File: src/rtl/collision_scan_engine.sv
// collision_scan_engine
//   Latches an occupancy map plus NUM_TGT target indices on a request handshake, then probes one
//   target slot per clock. Publishes a per-slot hit vector, an any-hit flag, the lowest hit slot
//   and a sticky range error, held under a valid/ready handshake until consumed.
//
// Ports
//   iClk, iRstN          clock, asynchronous active-low reset
//   iValid / oReady      request handshake (oReady high only while idle)
//   iMap                 occupancy map, 1 = occupied
//   iTargets, iTgtMask   packed target indices (slot k at [k*IDX_W +: IDX_W]) and slot enables
//   oValid / iReady      result handshake
//   oHitVec, oAnyHit     per-slot collision flags and their OR
//   oFirstHit            lowest slot with a hit, 0 when none
//   oErr                 an enabled slot carried an out-of-range index
//
// Optional feature (macro COLLISION_HIT_CNT_EN)
//   Adds iCntClr / oHitCnt: a saturating 16-bit count of consumed results with oAnyHit set.
//   iCntClr clears it synchronously and takes priority over an increment.

module collision_scan_engine #(
    parameter int unsigned MAP_W    = 160,
    parameter int unsigned IDX_W    = 5,
    parameter int unsigned NUM_TGT  = 4,
    parameter int unsigned BASE_OFF = 1,
    localparam int unsigned FH_W    = (NUM_TGT > 1) ? $clog2(NUM_TGT) : 1
) (
    input  logic                       iClk,
    input  logic                       iRstN,
    input  logic                       iValid,
    output logic                       oReady,
    input  logic [MAP_W-1:0]           iMap,
    input  logic [NUM_TGT*IDX_W-1:0]   iTargets,
    input  logic [NUM_TGT-1:0]         iTgtMask,
    output logic                       oValid,
    input  logic                       iReady,
    output logic [NUM_TGT-1:0]         oHitVec,
    output logic                       oAnyHit,
    output logic [FH_W-1:0]            oFirstHit,
    output logic                       oErr
`ifdef COLLISION_HIT_CNT_EN
    ,
    input  logic                       iCntClr,
    output logic [15:0]                oHitCnt
`endif
);

    // Index arithmetic is done one bit wider than a map index so that target > limit is a plain
    // unsigned compare and the subtraction never wraps.
    localparam int unsigned AW    = $clog2(MAP_W) + 1;
    localparam int unsigned CNT_W = FH_W;
    localparam logic [AW-1:0]    LIM  = AW'(MAP_W - 1 - BASE_OFF);
    localparam logic [CNT_W-1:0] LAST = CNT_W'(NUM_TGT - 1);

    typedef enum logic [1:0] {StIdle, StScan, StDone} state_e;

    state_e                     state_q, state_d;
    logic [MAP_W-1:0]           map_q, map_d;
    logic [NUM_TGT*IDX_W-1:0]   tgt_q, tgt_d;
    logic [NUM_TGT-1:0]         mask_q, mask_d;
    logic [CNT_W-1:0]           cnt_q, cnt_d;
    logic [NUM_TGT-1:0]         hit_acc_q, hit_acc_d;
    logic                       err_acc_q, err_acc_d;
    logic                       rdy_q, rdy_d;
    logic                       vld_q, vld_d;
    logic [NUM_TGT-1:0]         hit_vec_q, hit_vec_d;
    logic                       any_q, any_d;
    logic [FH_W-1:0]            first_q, first_d;
    logic                       err_q, err_d;

    logic [IDX_W-1:0]           cur_tgt;
    logic                       cur_en;
    logic [AW-1:0]              tgt_ext;
    logic [AW-1:0]              bit_idx;
    logic [MAP_W-1:0]           map_shift;
    logic                       oor;
    logic                       slot_hit;
    logic                       slot_err;
    logic [FH_W-1:0]            first_enc;

    // Slot currently addressed by the scan counter.
    always_comb begin
        cur_tgt = '0;
        cur_en  = 1'b0;
        for (int k = 0; k < NUM_TGT; k++) begin
            if (cnt_q == CNT_W'(k)) begin
                cur_tgt = tgt_q[k*IDX_W +: IDX_W];
                cur_en  = mask_q[k];
            end
        end
    end

    // Probe: out-of-range index counts as a collision with the map edge.
    always_comb begin
        tgt_ext   = AW'(cur_tgt);
        oor       = (tgt_ext > LIM);
        bit_idx   = LIM - tgt_ext;
        map_shift = map_q >> bit_idx;
        slot_hit  = cur_en & (oor | map_shift[0]);
        slot_err  = cur_en & oor;
    end

    // Lowest set slot wins.
    always_comb begin
        first_enc = '0;
        for (int k = NUM_TGT - 1; k >= 0; k--) begin
            if (hit_acc_q[k]) begin
                first_enc = FH_W'(k);
            end
        end
    end

    always_comb begin
        state_d   = state_q;
        map_d     = map_q;
        tgt_d     = tgt_q;
        mask_d    = mask_q;
        cnt_d     = cnt_q;
        hit_acc_d = hit_acc_q;
        err_acc_d = err_acc_q;
        vld_d     = vld_q;
        hit_vec_d = hit_vec_q;
        any_d     = any_q;
        first_d   = first_q;
        err_d     = err_q;

        unique case (state_q)
            StIdle: begin
                if (iValid) begin
                    map_d     = iMap;
                    tgt_d     = iTargets;
                    mask_d    = iTgtMask;
                    cnt_d     = '0;
                    hit_acc_d = '0;
                    err_acc_d = 1'b0;
                    state_d   = StScan;
                end
            end
            StScan: begin
                for (int k = 0; k < NUM_TGT; k++) begin
                    if (cnt_q == CNT_W'(k)) begin
                        hit_acc_d[k] = slot_hit;
                    end
                end
                err_acc_d = err_acc_q | slot_err;
                if (cnt_q == LAST) begin
                    state_d = StDone;
                end else begin
                    cnt_d = cnt_q + 1'b1;
                end
            end
            StDone: begin
                // First DONE cycle publishes the accumulated result; afterwards it is held.
                if (!vld_q) begin
                    vld_d     = 1'b1;
                    hit_vec_d = hit_acc_q;
                    any_d     = |hit_acc_q;
                    first_d   = first_enc;
                    err_d     = err_acc_q;
                end else if (iReady) begin
                    vld_d   = 1'b0;
                    state_d = StIdle;
                end
            end
            default: begin
                state_d = StIdle;
            end
        endcase

        rdy_d = (state_d == StIdle);
    end

    always_ff @(posedge iClk or negedge iRstN) begin
        if (!iRstN) begin
            state_q   <= StIdle;
            map_q     <= '0;
            tgt_q     <= '0;
            mask_q    <= '0;
            cnt_q     <= '0;
            hit_acc_q <= '0;
            err_acc_q <= 1'b0;
            rdy_q     <= 1'b1;
            vld_q     <= 1'b0;
            hit_vec_q <= '0;
            any_q     <= 1'b0;
            first_q   <= '0;
            err_q     <= 1'b0;
        end else begin
            state_q   <= state_d;
            map_q     <= map_d;
            tgt_q     <= tgt_d;
            mask_q    <= mask_d;
            cnt_q     <= cnt_d;
            hit_acc_q <= hit_acc_d;
            err_acc_q <= err_acc_d;
            rdy_q     <= rdy_d;
            vld_q     <= vld_d;
            hit_vec_q <= hit_vec_d;
            any_q     <= any_d;
            first_q   <= first_d;
            err_q     <= err_d;
        end
    end

    assign oReady    = rdy_q;
    assign oValid    = vld_q;
    assign oHitVec   = hit_vec_q;
    assign oAnyHit   = any_q;
    assign oFirstHit = first_q;
    assign oErr      = err_q;

`ifdef COLLISION_HIT_CNT_EN
    logic [15:0] hit_cnt_q, hit_cnt_d;

    always_comb begin
        hit_cnt_d = hit_cnt_q;
        if (iCntClr) begin
            hit_cnt_d = '0;
        end else if (vld_q && iReady && any_q && (hit_cnt_q != 16'hFFFF)) begin
            hit_cnt_d = hit_cnt_q + 16'd1;
        end
    end

    always_ff @(posedge iClk or negedge iRstN) begin
        if (!iRstN) begin
            hit_cnt_q <= '0;
        end else begin
            hit_cnt_q <= hit_cnt_d;
        end
    end

    assign oHitCnt = hit_cnt_q;
`endif

endmodule

File: config.mk
export PLATFORM = ihp-sg13g2
export DESIGN_NAME = collision_scan_engine
export DESIGN_NICKNAME = d
export VERILOG_FILES = /design/src/rtl/collision_scan_engine.sv
export SDC_FILE = /design/constraint.sdc
export NUM_CORES = 1
export LEC_CHECK = 0
export ABC_CLOCK_PERIOD_IN_PS = 1650
export BUFFER_PORTS_ARGS = -buffer_cell sg13g2_buf_2
export CORE_ASPECT_RATIO = 1.4
export CORE_UTILIZATION = 45
export CTS_CLUSTER_SIZE = 4
export DETAILED_ROUTE_END_ITERATION = 6
export GPL_TIMING_DRIVEN = 1
export MAX_ROUTING_LAYER = Metal4
export PLACE_DENSITY = 0.81
export SLEW_MARGIN = 25
export SYNTH_ARGS = -nofsm -noshare
export SYNTH_HDL_FRONTEND = slang
export SYNTH_SLANG_ARGS = --single-unit
File: constraint.sdc
create_clock -name iClk -period 1.65 [get_ports iClk]
set_input_delay 0.0825 -clock iClk [delete_from_list [all_inputs] [get_ports iClk]]
set_output_delay 0.0825 -clock iClk [all_outputs]
set_load 0.01 [all_outputs]
File: ihp-sg13g2_excerpts/config.mk
# From ihp-sg13g2/config.mk (excerpt)
# A value set with ?= is a default, which the design's own settings replace.
export DONT_USE_CELLS += \
sg13g2_lgcp_1 \
sg13g2_sighold \
sg13g2_slgcp_1 \
sg13g2_dfrbp_2
export IO_PLACER_V ?= Metal2
export IO_PLACER_H ?= Metal3
export CORE_MARGIN ?= 17.5
export PLACE_DENSITY ?= 0.65
export MIN_ROUTING_LAYER    ?= Metal2
export MAX_ROUTING_LAYER    ?= Metal5
File: ihp-sg13g2_excerpts/tech.lef
# From ihp-sg13g2/lef/sg13g2_tech.lef (excerpt)
LAYER Metal2
  TYPE ROUTING ;
  DIRECTION VERTICAL ;
  PITCH 0.48 ;
  WIDTH 0.20 ;
END Metal2
LAYER Metal3
  TYPE ROUTING ;
  DIRECTION HORIZONTAL ;
  PITCH 0.42 ;
  WIDTH 0.20 ;
END Metal3
LAYER Metal4
  TYPE ROUTING ;
  DIRECTION VERTICAL ;
  PITCH 0.48 ;
  WIDTH 0.20 ;
END Metal4
LAYER Metal5
  TYPE ROUTING ;
  DIRECTION HORIZONTAL ;
  PITCH 0.42 ;
  WIDTH 0.20 ;
END Metal5
# From ihp-sg13g2/lef/sg13g2_stdcell.lef (excerpt)
SITE CoreSite
  CLASS CORE ;
  SIZE 0.48 BY 3.78 ;
END CoreSite
File: ihp-sg13g2_excerpts/setRC.tcl
# From ihp-sg13g2/setRC.tcl (excerpt)
# kohm/um and pF/um, for estimates until the routed wires are extracted.
set_layer_rc -layer Metal2 -resistance 2.53519E-03 -capacitance 1.69121E-04
set_layer_rc -layer Metal3 -resistance 1.54329E-03 -capacitance 1.82832E-04
set_layer_rc -layer Metal4 -resistance 6.31424E-04 -capacitance 1.66454E-04
set_layer_rc -layer Metal5 -resistance 6.84051E-04 -capacitance 8.57431E-05
set_wire_rc -signal -resistance 2.07259E-03 -capacitance 1.73072E-04
set_wire_rc -clock -resistance 2.48603E-03 -capacitance 1.44812E-04
File: ihp-sg13g2_excerpts/cells.lib
/* An excerpt, not the whole library; the values are those that the flow read. It holds, for a
   selection of cell families, the type with the most instances after synthesis of the first run. It
   also covers part of the worst setup path after layout of the first run. Some of that path's arcs
   have their delay table, in full. Where several tables fit an arc's edges, the slowest sets its
   delay; tables that set no delay on this path are left out. The other tables are samples, cut to
   their first index points. Other cells, attributes and tables are omitted. */
/* ihp-sg13g2/lib/sg13g2_stdcell_typ_1p20V_25C.lib */
library (sg13g2_stdcell_typ_1p20V_25C) {
  delay_model : table_lookup;
  capacitive_load_unit (1,pf);
  leakage_power_unit : "1pW";
  time_unit : "1ns";
  voltage_unit : "1V";
  input_threshold_pct_fall : 50;
  input_threshold_pct_rise : 50;
  nom_temperature : 25;
  nom_voltage : 1.2;
  output_threshold_pct_fall : 50;
  output_threshold_pct_rise : 50;
  slew_lower_threshold_pct_fall : 20;
  slew_lower_threshold_pct_rise : 20;
  slew_upper_threshold_pct_fall : 80;
  slew_upper_threshold_pct_rise : 80;
  operating_conditions (sg13g2_stdcell_typ_1p20V_25C) {
    process : 1;
    temperature : 25;
    voltage : 1.2;
  }
  lu_table_template (TIMING_DELAY_7x7ds1) {
    variable_1 : input_net_transition;
    variable_2 : total_output_net_capacitance;
  }
  power_lut_template (passive_POWER_7x1ds1) {
    variable_1 : input_transition_time;
  }
  cell (sg13g2_a221oi_1) {
    area : 14.5152;
    pin (Y) {
      direction : "output";
      function : "!((A1*A2)+(B1*B2)+C1)";
      timing () {
        related_pin : "C1";
        timing_sense : negative_unate;
        timing_type : combinational;
        when : "(!A1 * !A2 * B1 * !B2)";
        cell_rise (TIMING_DELAY_7x7ds1) {
          index_1 ("0.0186, 0.0966, 0.174, 0.3294, 0.6408, 1.263, 2.5074");
          index_2 ("0.001, 0.0234, 0.039, 0.0648, 0.108, 0.18, 0.3");
          values ( \
            "0.0608354, 0.227885, 0.341697, 0.529318, 0.843513, 1.36626, 2.23792", \
            "0.0892334, 0.26018, 0.37449, 0.563122, 0.87719, 1.40026, 2.27207", \
            "0.109292, 0.292247, 0.406441, 0.594483, 0.909389, 1.43285, 2.30499", \
            "0.137198, 0.353747, 0.473468, 0.66322, 0.977477, 1.50082, 2.3732", \
            "0.175883, 0.451569, 0.591102, 0.796462, 1.11776, 1.64131, 2.51338", \
            "0.228116, 0.588272, 0.763505, 1.01112, 1.37087, 1.91693, 2.78838", \
            "0.29925, 0.771963, 1.00366, 1.3207, 1.76815, 2.39893, 3.33436" \
          );
        }
      }
    }
    pin (A1) {
      direction : "input";
      capacitance : 0.00296655;
    }
    pin (A2) {
      direction : "input";
      capacitance : 0.00300247;
    }
    pin (B1) {
      direction : "input";
      capacitance : 0.00292453;
    }
    pin (B2) {
      direction : "input";
      capacitance : 0.00302059;
    }
    pin (C1) {
      direction : "input";
      capacitance : 0.0028559;
    }
  }
  cell (sg13g2_dfrbpq_1) {
    area : 48.9888;
    cell_leakage_power : 510.516;
    pin (Q) {
      direction : "output";
      function : "IQ";
    }
    pin (CLK) {
      direction : "input";
      capacitance : 0.00276968;
      internal_power () {
        rise_power (passive_POWER_7x1ds1) {
          index_1 ("0.0186, 0.0966");
          values ( \
            "0.0110468, 0.0106605" \
          );
        }
      }
    }
    pin (D) {
      direction : "input";
      capacitance : 0.00141962;
    }
    pin (RESET_B) {
      direction : "input";
      capacitance : 0.00508666;
    }
    ff (IQ,IQN) {
      clear : "RESET_B'";
      clocked_on : "CLK";
      next_state : "D";
    }
  }
  cell (sg13g2_mux2_1) {
    area : 18.144;
    cell_leakage_power : 246.339;
    pin (X) {
      direction : "output";
      function : "(!S*A0)+(S*A1)";
    }
    pin (A0) {
      direction : "input";
      capacitance : 0.00278055;
    }
    pin (A1) {
      direction : "input";
      capacitance : 0.00288461;
    }
    pin (S) {
      direction : "input";
      capacitance : 0.00505031;
    }
  }
  cell (sg13g2_nor2_1) {
    area : 7.2576;
    cell_leakage_power : 82.9235;
    pin (Y) {
      direction : "output";
      function : "!(A+B)";
    }
    pin (A) {
      direction : "input";
      capacitance : 0.00304068;
    }
    pin (B) {
      direction : "input";
      capacitance : 0.00291906;
    }
  }
  cell (sg13g2_o21ai_1) {
    area : 9.072;
    cell_leakage_power : 126.64;
    pin (Y) {
      direction : "output";
      function : "!((A1+A2)*B1)";
      timing () {
        related_pin : "A2";
        timing_sense : negative_unate;
        timing_type : combinational;
        cell_fall (TIMING_DELAY_7x7ds1) {
          index_1 ("0.0186, 0.0966, 0.174, 0.3294, 0.6408, 1.263, 2.5074");
          index_2 ("0.001, 0.0234, 0.039, 0.0648, 0.108, 0.18, 0.3");
          values ( \
            "0.0393224, 0.133673, 0.19786, 0.304057, 0.481726, 0.777599, 1.27088", \
            "0.0625656, 0.168741, 0.233757, 0.340186, 0.518086, 0.81456, 1.30742", \
            "0.0752713, 0.197652, 0.26575, 0.373535, 0.551716, 0.848064, 1.34173", \
            "0.0903018, 0.244209, 0.320506, 0.435625, 0.617644, 0.914489, 1.40805", \
            "0.105905, 0.314431, 0.408094, 0.540585, 0.739224, 1.04678, 1.54334", \
            "0.119384, 0.412472, 0.536391, 0.703169, 0.938571, 1.28172, 1.80436", \
            "0.127418, 0.532428, 0.707497, 0.935265, 1.23622, 1.65535, 2.25106" \
          );
        }
      }
    }
    pin (A1) {
      direction : "input";
      capacitance : 0.00337155;
    }
    pin (A2) {
      direction : "input";
      capacitance : 0.0033406;
    }
    pin (B1) {
      direction : "input";
      capacitance : 0.00320963;
    }
  }
}
# == Use of the excerpt's cells after synthesis of the first run ==
# synth_cells_by_type
cell,count,area_um2
dfrbpq_1,73,3576.2
mux2_1,67,1215.6
o21ai_1,16,145.2
nor2_1,14,101.6
a221oi_1,7,101.6
types not in the excerpt (22),91,1108.4
all cells,268,6248.6

# == Worst setup path after layout of the first run, arc by arc ==
# With extracted wires. A load is pins plus wire; the timer also models wire resistance, so a delay can differ from the table's value at that load.
# layout_launch
path_kind,register -> register
launch_clock_arrival_ns,0.3299
# layout_path_arcs
cell,arc,edge_in_out,wire_delay_in_ns,in_slew_ns,fanout,load_cap_pF,cell_delay_ns,t_out_ns
dfrbpq_2,CLK -> Q,rise -> fall,0.0000,0.0325,2,0.0210,0.2005,0.5304
buf_8,A -> X,fall -> fall,0.0002,0.0447,4,0.0215,0.0827,0.6133
mux4_1,S0 -> X,fall -> rise,0.0003,0.0241,1,0.0090,0.2073,0.8208
buf_8,A -> X,rise -> rise,0.0000,0.0564,5,0.0412,0.0897,0.9105
mux2_1,S -> X,rise -> fall,0.0012,0.0342,1,0.0035,0.1527,1.0644
a221oi_1,A1 -> Y,fall -> rise,0.0000,0.0368,1,0.0084,0.1802,1.2446
nor4_1,D -> Y,rise -> fall,0.0001,0.1684,1,0.0031,0.0724,1.3171
or3_1,B -> X,fall -> fall,0.0000,0.0480,1,0.0036,0.1476,1.4646
a221oi_1,C1 -> Y,fall -> rise,0.0000,0.0357,1,0.0076,0.1161,1.5808
buf_2,A -> X,rise -> rise,0.0002,0.1592,4,0.0204,0.1437,1.7246
o21ai_1,A2 -> Y,rise -> fall,0.0002,0.0555,1,0.0028,0.0585,1.7833
# layout_path_end
arrival_ns,1.7833
required_time_ns,1.8620
path_slack_ns,0.0788

==> results of run 1 <==
## cell type report
| cell class | instances | area [um^2] |
|---|---|---|
| inverters | 8 | 47.2 |
| repair buffers | 175 | 2070 |
| clock inverters | 7 | 38.1 |
| multi-input cells | 171 | 2480 |
| fillers | 605 | 4840 |
| tie cells | 1 | 7.26 |
| flip-flops and latches | 73 | 3580 |
| clock buffers | 17 | 392 |
## metal layers
metal,track usage,share of wire
Metal5,-,0
Metal4,0.00465,0.052
Metal3,0.101,0.39
Metal2,0.195,0.56
## path summary, 6_finish.rpt
kind	startpoint	to	slack (ps)	depth (start not counted)
max	cnt_q[0]$_DFFE_PN0P_	hit_acc_q[3]$_DFFE_PN0P_	80	10
min	iValid	state_q[0]$_DFF_PN0_	40	3
max reg2reg	cnt_q[0]$_DFFE_PN0P_	hit_acc_q[3]$_DFFE_PN0P_	80	10
min reg2reg	oFirstHit[0]$_DFFE_PN0P_	oFirstHit[0]$_DFFE_PN0P_	300	2
max in group asynchronous	iRstN	map_q[157]$_DFFE_PN0P_	810	4
min in group asynchronous	iRstN	oReady$_DFF_PN1_	300	2
## logic make-up after synthesis
| logic type | share of synthesized area |
|---|---|
| other | 0.00116 |
| buffers and inverters | 0.0334 |
| muxes | 0.249 |
| AOI/OAI and AO/OA | 0.0644 |
| DFF | 0.572 |
| and+or+nand+nor | 0.0793 |
## placed cells by master (no fill, tap or decap), drive strengths merged, types with 2 or more instances in the layout
cell type	synthesis	routed
nand2	8	8
dfrbpq	73	73
o21ai	16	16
buf	15	134
dlygate4sd3	0	58
a221oi	7	7
a21oi	9	9
mux4	9	9
and2	4	4
a21o	2	2
mux2	67	67
nor2b	9	9
inv	8	15
nand3	4	4
nand2b	7	7
nor2	14	14
a22oi	4	4
nor4	3	3
nor3	3	3
## registers in the layout, indices dropped and copies added (netlist names)
| signal | flops |
|---|---|
| mask_q | 4 |
| map_q | 32 |
| oHitVec | 4 |
| hit_acc_q | 4 |
| cnt_q | 2 |
| oReady | 1 |
| tgt_q | 20 |
| oValid | 1 |
| oAnyHit | 1 |
| oFirstHit | 2 |
| state_q | 2 |
## through the flow
stage          power, mW  instances
6_report            8.30        452
5_1_grt             8.74        452
4_1_cts             8.03        442
3_5_place_dp        6.63        359
3_3_place_gp        6.55        359
2_1_floorplan       5.94        268
## worst register-to-register path: stages (launching register included)
cell and delay (ps):
sg13g2_dfrbpq_2 200, sg13g2_buf_8 80, sg13g2_mux4_1 210, sg13g2_buf_8 90, sg13g2_mux2_1 150, sg13g2_a221oi_1 180, sg13g2_nor4_1 70, sg13g2_or3_1 150
sg13g2_a221oi_1 120, sg13g2_buf_2 140, sg13g2_o21ai_1 60
## timing repair
| item | 4_1_cts | 5_1_grt |
|---|---|---|
| setup buffers | 1 | 10 |
| endpoints found under the setup margin | 4 | 4 |
| pin swaps | 1 | 13 |
| hold buffers | 58 | 0 |
| gates cloned | 0 | 0 |
| hold endpoints to repair | 59 | 0 |
| gates resized for setup | 2 | 13 |
## power groups by stage
| stage | logic, mW | clock network, mW | registers [mW] |
|---|---|---|---|
| after floorplan | 2.10 | 0 | 3.84 |
| after global placement | 2.61 | 0 | 3.94 |
| after detailed placement | 2.67 | 0 | 3.96 |
| after CTS | 2.86 | 1.22 | 3.95 |
| after global routing | 3.40 | 1.30 | 4.03 |
| final | 3.15 | 1.20 | 3.95 |
==> impl_summary.log, run 1 <==
[metrics] max-cap violations: 0
[metrics] Clk pwr share: 0.145
[metrics] maximum number of pins on one net before global-route repair: 17
[metrics] Iter 0 DRT Violations: 149
[metrics] layout overhead on the synthesized area: 37.9%
[metrics] largest buffer count on any clock path: 2
[metrics] Routed Metal4 length: 623 um
[metrics] wire length on Metal2: 6770 um
[metrics] fraction of final layout cells with drive strength greater than 1: 0.246
[metrics] DRC violations left: 0
[metrics] portion of synthesized cell area occupied by the leading cell type: 0.572
[metrics] antenna violations before repair: 0
[metrics] number of failing setup endpoints in the final timing report: 0
[metrics] effective utilization at floorplan: 0.464
[metrics] Die Outline Area: 23500 um^2
[metrics] Critical Path Start Type: register
[metrics] clock slew seen by the registers of the worst setup and hold paths: 30 ps
[metrics] clock tree root buffer cell: sg13g2_buf_4
[metrics] post-detailed-routing wire length: 12100 um
[metrics] HP Class: in -> reg
[metrics] area post-placement: 7050 um^2
[metrics] distinct cell type count of the synthesized netlist: 27
[metrics] number of iterations in the first detailed-routing pass: 4
[metrics] sequential fraction of the synthesis area: 0.572
[metrics] clk sink count: 73
[metrics] Largest delay share family, worst path: multiplexers
[metrics] n_taps: 0
[metrics] most frequent cell after synthesis: sg13g2_dfrbpq_1
[metrics] n_diodes: 0
[metrics] number of warnings printed during yosys synthesis: 1
[metrics] number of register bits inferred by synthesis: 73
[metrics] final weighted congestion in routability-driven placement: 0.665
[metrics] predominant post-synthesis flop cell: sg13g2_dfrbpq_1
[metrics] minimum period implied by the final worst setup slack: 1570 ps
[metrics] TritonCTS clock tree: built
[metrics] crit end category: register
[metrics] Comb power frac: 0.380
[metrics] core box area: 13500 um^2
[metrics] first-pass GRT wire length: 18700 um
[metrics] H-tree depth: 4
[metrics] number of placement rows: 36
[metrics] sequential cell fraction of total power: 0.475
[metrics] pins over their fanout limit: 1
[metrics] final core utilization: 0.640
[metrics] power per standard cell area: 963 nW/um^2
[metrics] highest achievable clock rate: 636 MHz
[metrics] number of buffers added by the clock tree synthesis step: 17
[metrics] final-report hold violation count: 0
[metrics] most frequent cells after synthesis: sg13g2_dfrbpq_1 (73), sg13g2_mux2_1 (67), sg13g2_o21ai_1 (16)
[metrics] post-detailed-placement half-perimeter wirelength: 8580 um
[metrics] critical path data required time: 1860 ps
[metrics] Crit Path Category: reg -> reg
[metrics] remaining number of nets flagged by the antenna check after routing: 0
[metrics] violated checks: fanout limit
[metrics] internal power contribution: 6.18 mW
[metrics] mean area per synthesized cell: 23.3 um^2
[metrics] total of buffers placed on input and output ports: 68
[metrics] via count of the first global-routing pass: 2773
[metrics] tightest slew margin relative to the limit: 0.861
[metrics] cell with the biggest individual delay on the critical path: sg13g2_mux4_1
[metrics] main area contributors after synthesis: sg13g2_dfrbpq_1 (57%), sg13g2_mux2_1 (19%), sg13g2_mux4_1 (5.5%)
[metrics] slew at the pin with the worst max-slew slack: 349 ps
[metrics] Routed wire per std cell: 26.7 um
[metrics] routed wl Metal3: 4700 um
[metrics] maximum resistive drop on vdd: 7.85 mV
[metrics] final net count: 635
[metrics] switching share of total power: 0.255
[metrics] syn_nets: 456
[metrics] Via-to-Cell Ratio: 5.88
[metrics] setup repair after global routing missed its margin: yes
[metrics] Critical path buffers and inverters: 3
[metrics] final total negative setup slack: 0 ps
[metrics] post-route worst hold slack: 41.9 ps
[metrics] final period utilization: 0.952
[metrics] Leakage: 385 nW
[metrics] post-synth design cell area: 6250 um^2
[metrics] status: complete, but fails checks
[metrics] leading area contributor after synthesis: sg13g2_dfrbpq_1
[metrics] crit path setup slack, layout: 78.8 ps
[metrics] arrival time at the worst endpoint: 1780 ps
[metrics] die extent in x: 135 um
[metrics] fin. max-slew vios: 0
[metrics] pre-CTS setup slack: -53.1 ps
[metrics] Max Clock Skew: 6.52 ps
[metrics] Top-Level Pins: 198
[metrics] overall overflow remaining after global route: 0
[metrics] Crit Path Max Fanout: 5
[metrics] insertion delay of the later-clocked pin in the worst-skew pair: 330 ps
[metrics] Total GRT Usage: 0.100
[metrics] synthesized instance count: 268
[metrics] DR vias: 2658
[metrics] Die Y-Extent: 174 um
[metrics] crit-path cells: buf_8 > mux4_1 > buf_8 > mux2_1 > a221oi_1 > nor4_1 > or3_1 > a221oi_1 > buf_2 > o21ai_1
[metrics] largest stage delay on the critical path: 210 ps
[metrics] Layout Cell Area excl Fill: 8610 um^2
[metrics] Net Sw Power: 2.12 mW
No activity file was read; power rests on OpenSTA's default activity.
==> run 2, diff against run 1 <==
Settings changed: ABC_AREA from default to 1, CORE_UTILIZATION 45 to 46.
==> run 2 against run 1 <==
Against the previous run: the run ends with fanout limit, setup timing unresolved; clock skew increased by 14 ps; die area is 4.8% higher; final cell count grew 31%; register-to-register slack got worse by 130 ps; count of clock-buffer cells in the layout is the same; synthesized cell count is 49% higher; sequential power rose by 2%; worst setup slack worse by 130 ps; largest cell class unchanged; highest routed layer unchanged.
==> impl_summary.log, run 2 <==
[metrics] status: complete, but fails checks
[metrics] violated checks: fanout limit, setup timing
[metrics] H-tree depth: 4
[metrics] area of all sequential standard cells: 3780 um^2
[metrics] cell repeated most along the worst path: sg13g2_nand3_1
[metrics] core box area: 14300 um^2
[metrics] Crit Path Category: reg -> reg
[metrics] origin of the worst setup path: cnt_q[1]$_DFFE_PN0P_
[metrics] n_taps: 0
[metrics] Die Outline Area: 24600 um^2
[metrics] routed wl Metal3: 4970 um
[metrics] largest stage delay on the critical path: 250 ps
[metrics] Routed wire per std cell: 23.7 um
[metrics] max-cap violations: 0
[metrics] via count of the first global-routing pass: 3276
[metrics] mean area per synthesized cell: 17.0 um^2
[metrics] Largest regs: map_q x36, tgt_q x20
[metrics] pre-CTS setup slack: -11.5 ps
[metrics] flip-flop count of the largest register, all copies and words added: 36
[metrics] DR vias: 3279
[metrics] cell with the biggest individual delay on the critical path: sg13g2_dfrbpq_2
[metrics] remaining number of nets flagged by the antenna check after routing: 0
[metrics] Simple-Gate Fraction of Synth Area: 0.196
[metrics] minimum period implied by the final worst setup slack: 1710 ps
[metrics] number of warnings printed during yosys synthesis: 1
[metrics] crit path setup slack, layout: -55.8 ps
[metrics] predominant post-synthesis flop cell: sg13g2_dfrbpq_1
[metrics] post-detailed-routing wire length: 14000 um
[metrics] setup repair after global routing missed its margin: yes
[metrics] wire length on Metal2: 8260 um
[metrics] number of register bits inferred by synthesis: 77
[metrics] TritonCTS clock tree: built
[metrics] insertion delay of the later-clocked pin in the worst-skew pair: 300 ps
[metrics] crit-path cells: buf_8 > nand3_1 > nand2_2 > nor2_2 > buf_2 > o21ai_1 > nand2_1 > nand2_1 > nand3_1 > nand2_2 > nand2_2 > nand3_1 > buf_4 > nand3_1 > nand2_1
[metrics] portion of synthesized cell area occupied by the leading cell type: 0.556
[metrics] number of buffers added by the clock tree synthesis step: 17
[metrics] synthesized-area fraction occupied by ao, oa, aoi and oai cells: 0.0716
[metrics] most frequent cell after synthesis: sg13g2_nand2_1
[metrics] Critical path buffers and inverters: 3
[metrics] antenna violations before repair: 0
[metrics] commonest cells after routing, fill and taps aside: sg13g2_nand2_1 (89), sg13g2_buf_2 (80), sg13g2_dfrbpq_1 (75)
[metrics] most frequent cells after synthesis: sg13g2_nand2_1 (92), sg13g2_dfrbpq_1 (77), sg13g2_inv_1 (42)
[metrics] post-route worst hold slack: 67.3 ps
[metrics] crit end category: register
[metrics] syn_nets: 587
[metrics] highest achievable clock rate: 586 MHz
[metrics] slew at the pin with the worst max-slew slack: 228 ps
[metrics] distinct cell type count of the synthesized netlist: 24
[metrics] die extent in x: 138 um
[metrics] leading area contributor after synthesis: sg13g2_dfrbpq_1
[metrics] Via-to-Cell Ratio: 5.56
[metrics] clock tree root buffer cell: sg13g2_buf_8
[metrics] number of iterations in the first detailed-routing pass: 4
[metrics] layout overhead on the synthesized area: 39.4%
[metrics] Critical R2R Launch: cnt_q[1]$_DFFE_PN0P_
[metrics] first-pass GRT wire length: 21500 um
[metrics] fin. max-slew vios: 0
[metrics] effective utilization at floorplan: 0.475
[metrics] final period utilization: 1.03
[metrics] maximum number of pins on one net before global-route repair: 17
[metrics] critical path data required time: 1830 ps
[metrics] post-detailed-placement half-perimeter wirelength: 9830 um
[metrics] Die Y-Extent: 179 um
[metrics] xor and xnor fraction of the mapped netlist area: 0.00428
[metrics] most common cell after layout, fill and taps aside: sg13g2_nand2_1
[metrics] final weighted congestion in routability-driven placement: 0.639
[metrics] Critical Path Start Type: register
[metrics] Top-Level Pins: 198
[metrics] sequential fraction of the synthesis area: 0.556
[metrics] largest buffer count on any clock path: 2
[metrics] HP Class: in -> reg
[metrics] pins over their fanout limit: 1
[metrics] final-report hold violation count: 0
[metrics] total of buffers placed on input and output ports: 72
[metrics] clock slew seen by the registers of the worst setup and hold paths: 30 ps
[metrics] number of failing setup endpoints in the final timing report: 4
[metrics] overall overflow remaining after global route: 0
[metrics] fraction of final layout cells with drive strength greater than 1: 0.212
[metrics] Routed Metal4 length: 745 um
[metrics] number of filler cells placed in the layout: 660
[metrics] largest family of logic cells by synthesized area: simple AND/OR/NAND/NOR gates
[metrics] main area contributors after synthesis: sg13g2_dfrbpq_1 (56%), sg13g2_mux2_1 (10%), sg13g2_nand2_1 (9.8%)
[metrics] area of combinational cells with multiple inputs: 2570 um^2
[metrics] clk sink count: 77
[metrics] mux contribution to synthesized area: 0.104
[metrics] maximum resistive drop on vdd: 11.0 mV
[metrics] overall power: 9.17 mW
[metrics] startpoint of the worst hold path: iReady
[metrics] Total GRT Usage: 0.111
[metrics] DRC violations left: 0
[metrics] post-synth design cell area: 6790 um^2
[metrics] number of placement rows: 37
[metrics] Crit Path Max Fanout: 8
[metrics] Iter 0 DRT Violations: 177
[metrics] n_diodes: 0
[metrics] tightest slew margin relative to the limit: 0.909
[metrics] Leakage: 388 nW
[metrics] final net count: 777
[metrics] power per standard cell area: 969 nW/um^2
[metrics] Max Clock Skew: 20.2 ps
[metrics] synthesized instance count: 399
[metrics] largest register by flop count: map_q
[metrics] arrival time at the worst endpoint: 1890 ps
[metrics] Largest delay share family, worst path: simple AND/OR/NAND/NOR gates
run 2: cell types whose count changed after synthesis, moves of 7 or more:
cell / previous run / this run
sg13g2_o21ai_1: 16 / 35
sg13g2_nand2_1: 8 / 92
sg13g2_mux4_1: 9 / 0
sg13g2_inv_1: 8 / 42
sg13g2_a221oi_1: 7 / 0
sg13g2_nand2_2: 0 / 10
sg13g2_nand3_1: 4 / 27
sg13g2_mux2_1: 67 / 39
run 2: final cells by class:
| cell class | count | share of cell area |
|---|---|---|
| tie cells | 1 | 0.000767 |
| inverters | 46 | 0.0276 |
| repair buffers | 188 | 0.220 |
| clock inverters | 3 | 0.00173 |
| flip-flops and latches | 77 | 0.399 |
| multi-input cells | 258 | 0.271 |
| clock buffers | 17 | 0.0792 |
run 2: worst register-to-register path, stage delays in order (launching register included):
cell and delay (ps):
sg13g2_dfrbpq_2 250, sg13g2_buf_8 100, sg13g2_nand3_1 100, sg13g2_nand2_2 60, sg13g2_nor2_2 70, sg13g2_buf_2 90
sg13g2_o21ai_1 170, sg13g2_nand2_1 130, sg13g2_nand2_1 80, sg13g2_nand3_1 120, sg13g2_nand2_2 70, sg13g2_nand2_2 60
sg13g2_nand3_1 60, sg13g2_buf_4 100, sg13g2_nand3_1 80, sg13g2_nand2_1 50
run 2: power breakdown:
group / internal [mW] / switching [mW] / total, mW
Sequential: 3.73 / 0.315 / 4.04
Clock: 1.46 / 0.586 / 2.04
Combinational: 1.43 / 1.65 / 3.08
run 2: per-stage QoR:
step	util	cells	TNS, ps	cell area [um^2]
5_1_grt	0.662	590	-566	9460
3_3_place_gp	0.530	499	0	7580
2_1_floorplan	-	399	0	6790
3_5_place_dp	0.530	499	-11.9	7580
6_report	0.662	590	-169	9460
4_1_cts	0.655	583	0	9360
run 2: worst paths after layout:
check / depth (start not counted) / end / slack (ps)
max: 15 / hit_acc_q[1]$_DFFE_PN0P_ / -60
min: 4 / state_q[1]$_DFF_PN0_ / 70
max reg2reg: 15 / hit_acc_q[1]$_DFFE_PN0P_ / -60
min reg2reg: 2 / oFirstHit[1]$_DFFE_PN0P_ / 290
max in group asynchronous: 3 / tgt_q[12]$_DFFE_PN0P_ / 1080
min in group asynchronous: 2 / hit_acc_q[2]$_DFFE_PN0P_ / 160
run 2: metal layers:
layer | track usage | share of wire
Metal2 | 0.232 | 0.59
Metal5 | - | 0
Metal4 | 0 | 0.053
Metal3 | 0.103 | 0.36
run 2: kinds of logic after synthesis:
family,after synthesis
compound gates,52
xor+xnor,2
buf+inv,63
flops,77
mux,39
other cells,1
simple gates,165
run 2: what timing repair did:
action | CTS | global route
resized for setup | 2 | 13
setup endpoints to repair | 4 | 4
setup buffers | 4 | 9
pin swaps | 3 | 12
hold buffers | 60 | 0
endpoints found under the hold margin | 60 | 0
==> run 3, diff against run 2 <==
Settings changed: ABC_AREA 1 to default, CORE_ASPECT_RATIO 1.4 to default, CORE_UTILIZATION 46 to 45.
==> run 3 against run 2 <==
Against the previous run: sequential power decreased by 2%; via count fell by 23%; critical path type unchanged; critical path depth decreased by 7; worst setup slack gained 100 ps; the run ends with fanout limit unresolved; first-iteration DRC count unchanged; combinational power decreased by 9.1%.
==> impl_summary.log, run 3 (synthesis results as in run 1) <==
[metrics] status: complete, but fails checks
[metrics] violated checks: fanout limit
[metrics] DRC violations left: 0
[metrics] layout overhead on the synthesized area: 34.7%
[metrics] antenna violations before repair: 0
[metrics] final weighted congestion in routability-driven placement: 0.636
[metrics] HP Class: in -> reg
[metrics] power per standard cell area: 946 nW/um^2
[metrics] critical path data required time: 1860 ps
[metrics] n_diodes: 0
[metrics] Layout Cell Area excl Fill: 8420 um^2
[metrics] commonest cells after routing, fill and taps aside: sg13g2_buf_2 (72), sg13g2_dfrbpq_1 (71), sg13g2_mux2_1 (67)
[metrics] remaining number of nets flagged by the antenna check after routing: 0
[metrics] pins over their fanout limit: 1
[metrics] worst hold stages: 3
[metrics] TritonCTS clock tree: built
[metrics] sequential cell fraction of total power: 0.497
[metrics] Largest regs: map_q x32, tgt_q x20
[metrics] Via-to-Cell Ratio: 5.72
[metrics] Routed Metal4 length: 194 um
[metrics] final total negative setup slack: 0 ps
[metrics] number of placement rows: 30
[metrics] largest register by flop count: map_q
[metrics] clk sink count: 73
[metrics] number of buffers added by the clock tree synthesis step: 17
[metrics] final net count: 627
[metrics] total of buffers placed on input and output ports: 68
[metrics] core box area: 13300 um^2
[metrics] tightest slew margin relative to the limit: 0.851
[metrics] Metal2 track demand over resource in global routing: 0.178
[metrics] Clk pwr share: 0.151
[metrics] max-cap violations: 0
[metrics] post-route worst hold slack: 35.9 ps
[metrics] Critical R2R Launch: cnt_q[0]$_DFFE_PN0P_
[metrics] highest-utilization routing layer at the global route stage: Metal2
[metrics] pre-CTS setup slack: -28.6 ps
[metrics] routing usage on Metal4: 0.00371
[metrics] H-tree depth: 4
[metrics] Critical Path Start Type: register
[metrics] routed wl Metal3: 5190 um
[metrics] n_taps: 0
[metrics] most common cell after layout, fill and taps aside: sg13g2_buf_2
[metrics] Crit Path Category: reg -> reg
[metrics] setup repair after global routing missed its margin: yes
[metrics] Total GRT Usage: 0.0992
[metrics] minimum period implied by the final worst setup slack: 1600 ps
[metrics] fin. max-slew vios: 0
[metrics] post-detailed-placement half-perimeter wirelength: 8460 um
[metrics] maximum number of pins on one net before global-route repair: 17
[metrics] highest achievable clock rate: 624 MHz
[metrics] post-detailed-routing wire length: 11800 um
[metrics] crit end category: register
[metrics] internal power contribution: 5.95 mW
[metrics] Iter 0 DRT Violations: 177
[metrics] maximum resistive drop on vdd: 6.48 mV
[metrics] clock slew seen by the registers of the worst setup and hold paths: 30 ps
[metrics] effective utilization at floorplan: 0.470
[metrics] Net Sw Power: 2.01 mW
[metrics] number of iterations in the first detailed-routing pass: 4
[metrics] final-report hold violation count: 0
[metrics] final period utilization: 0.971
[metrics] fraction of Metal3 tracks used by global routing: 0.112
[metrics] via count of the first global-routing pass: 2863
[metrics] number of failing setup endpoints in the final timing report: 0
[metrics] overall overflow remaining after global route: 0
[metrics] Die Y-Extent: 153 um
[metrics] Die Outline Area: 23400 um^2
[metrics] switching share of total power: 0.252
[metrics] wire length on Metal2: 6410 um
[metrics] first-pass GRT wire length: 18600 um
[metrics] origin of the worst setup path: cnt_q[0]$_DFFE_PN0P_
[metrics] crit path setup slack, layout: 47.2 ps
[metrics] Top-Level Pins: 198
[metrics] R2R depth: 8
[metrics] Max Clock Skew: 4.41 ps
[metrics] flip-flop count of the largest register, all copies and words added: 32
[metrics] Crit Path Max Fanout: 5
[metrics] DR vias: 2540
[metrics] Routed wire per std cell: 26.6 um
[metrics] insertion delay of the later-clocked pin in the worst-skew pair: 330 ps
[metrics] slew at the pin with the worst max-slew slack: 375 ps
[metrics] arrival time at the worst endpoint: 1820 ps
[metrics] die extent in x: 153 um
[metrics] area post-placement: 6960 um^2
[metrics] largest buffer count on any clock path: 2
[metrics] startpoint of the worst hold path: iValid
[metrics] fraction of final layout cells with drive strength greater than 1: 0.212
[metrics] clock tree root buffer cell: sg13g2_buf_4
[metrics] Comb power frac: 0.352
[metrics] Leakage: 384 nW
[metrics] final core utilization: 0.634
-- run 3: cell count changes in the layout (fill, tap and decap cells not counted), sizes merged, moves of 3 or more --
| cell | change |
|---|---|
| mux2 | +28 |
| nand3 | -23 |
| nand2b | +6 |
| o21ai | -19 |
| buf | -19 |
| nor4 | +3 |
| mux4 | +9 |
| a221oi | +7 |
| dfrbpq | -4 |
| inv | -34 |
| nand2 | -94 |
| and2 | +3 |
| nor2 | -8 |
-- run 3: per-stage QoR --
stage / cells / power (mW)
2_1_floorplan: 268 / 5.94
3_3_place_gp: 356 / 6.46
3_5_place_dp: 356 / 6.54
4_1_cts: 441 / 7.92
5_1_grt: 444 / 8.42
6_report: 444 / 7.97
-- run 3: repair_timing --
action | 4_1_cts | 5_1_grt
hold endpoints to repair | 58 | 0
hold buffers | 58 | 0
setup buffers | 3 | 3
gates resized for setup | 1 | 5
setup endpoints to repair | 4 | 4
pin swaps | 0 | 8
-- run 3: path summary, 6_finish.rpt --
path,slack [ps],endpoint
max,50,hit_acc_q[3]$_DFFE_PN0P_
min,40,state_q[0]$_DFF_PN0_
max reg2reg,50,hit_acc_q[3]$_DFFE_PN0P_
min reg2reg,300,oFirstHit[0]$_DFFE_PN0P_
max in group asynchronous,740,map_q[156]$_DFFE_PN0P_
min in group asynchronous,350,oReady$_DFF_PN1_
-- run 3: final cells by class --
cell class                      count  area [um^2]
Fill cell                         593         4860
Sequential cell                    73         3580
Multi-Input combinational cell    171         2460
Timing Repair Buffer              167         1900
Clock buffer                       17          392
Inverter                            8         43.5
Clock inverter                      7         38.1
Tie cell                            1         7.26
-- run 3: power by group through the flow --
stage | Combinational (mW) | Clock (mW) | Sequential (mW)
finish | 2.80 | 1.20 | 3.96
global route | 3.07 | 1.31 | 4.04
CTS | 2.73 | 1.22 | 3.97
detailed placement | 2.56 | 0 | 3.99
global placement | 2.50 | 0 | 3.96
floorplan | 2.10 | 0 | 3.84
-- run 3: worst max-delay path: stages, from the launching register on --
cell and delay, ps:
sg13g2_dfrbpq_2 240, sg13g2_mux4_1 320, sg13g2_mux2_1 150, sg13g2_a221oi_1 210, sg13g2_nor4_1 100, sg13g2_or3_1 140
sg13g2_a221oi_1 130, sg13g2_buf_2 140, sg13g2_o21ai_1 60
-- run 3: per-layer routing --
| layer | vias to the layer above | share of wire |
|---|---|---|
| Metal1 | 1390 | - |
| Metal2 | 1130 | 0.54 |
| Metal3 | 20 | 0.44 |
| Metal4 | 0 | 0.016 |
| Metal5 | - | 0 |
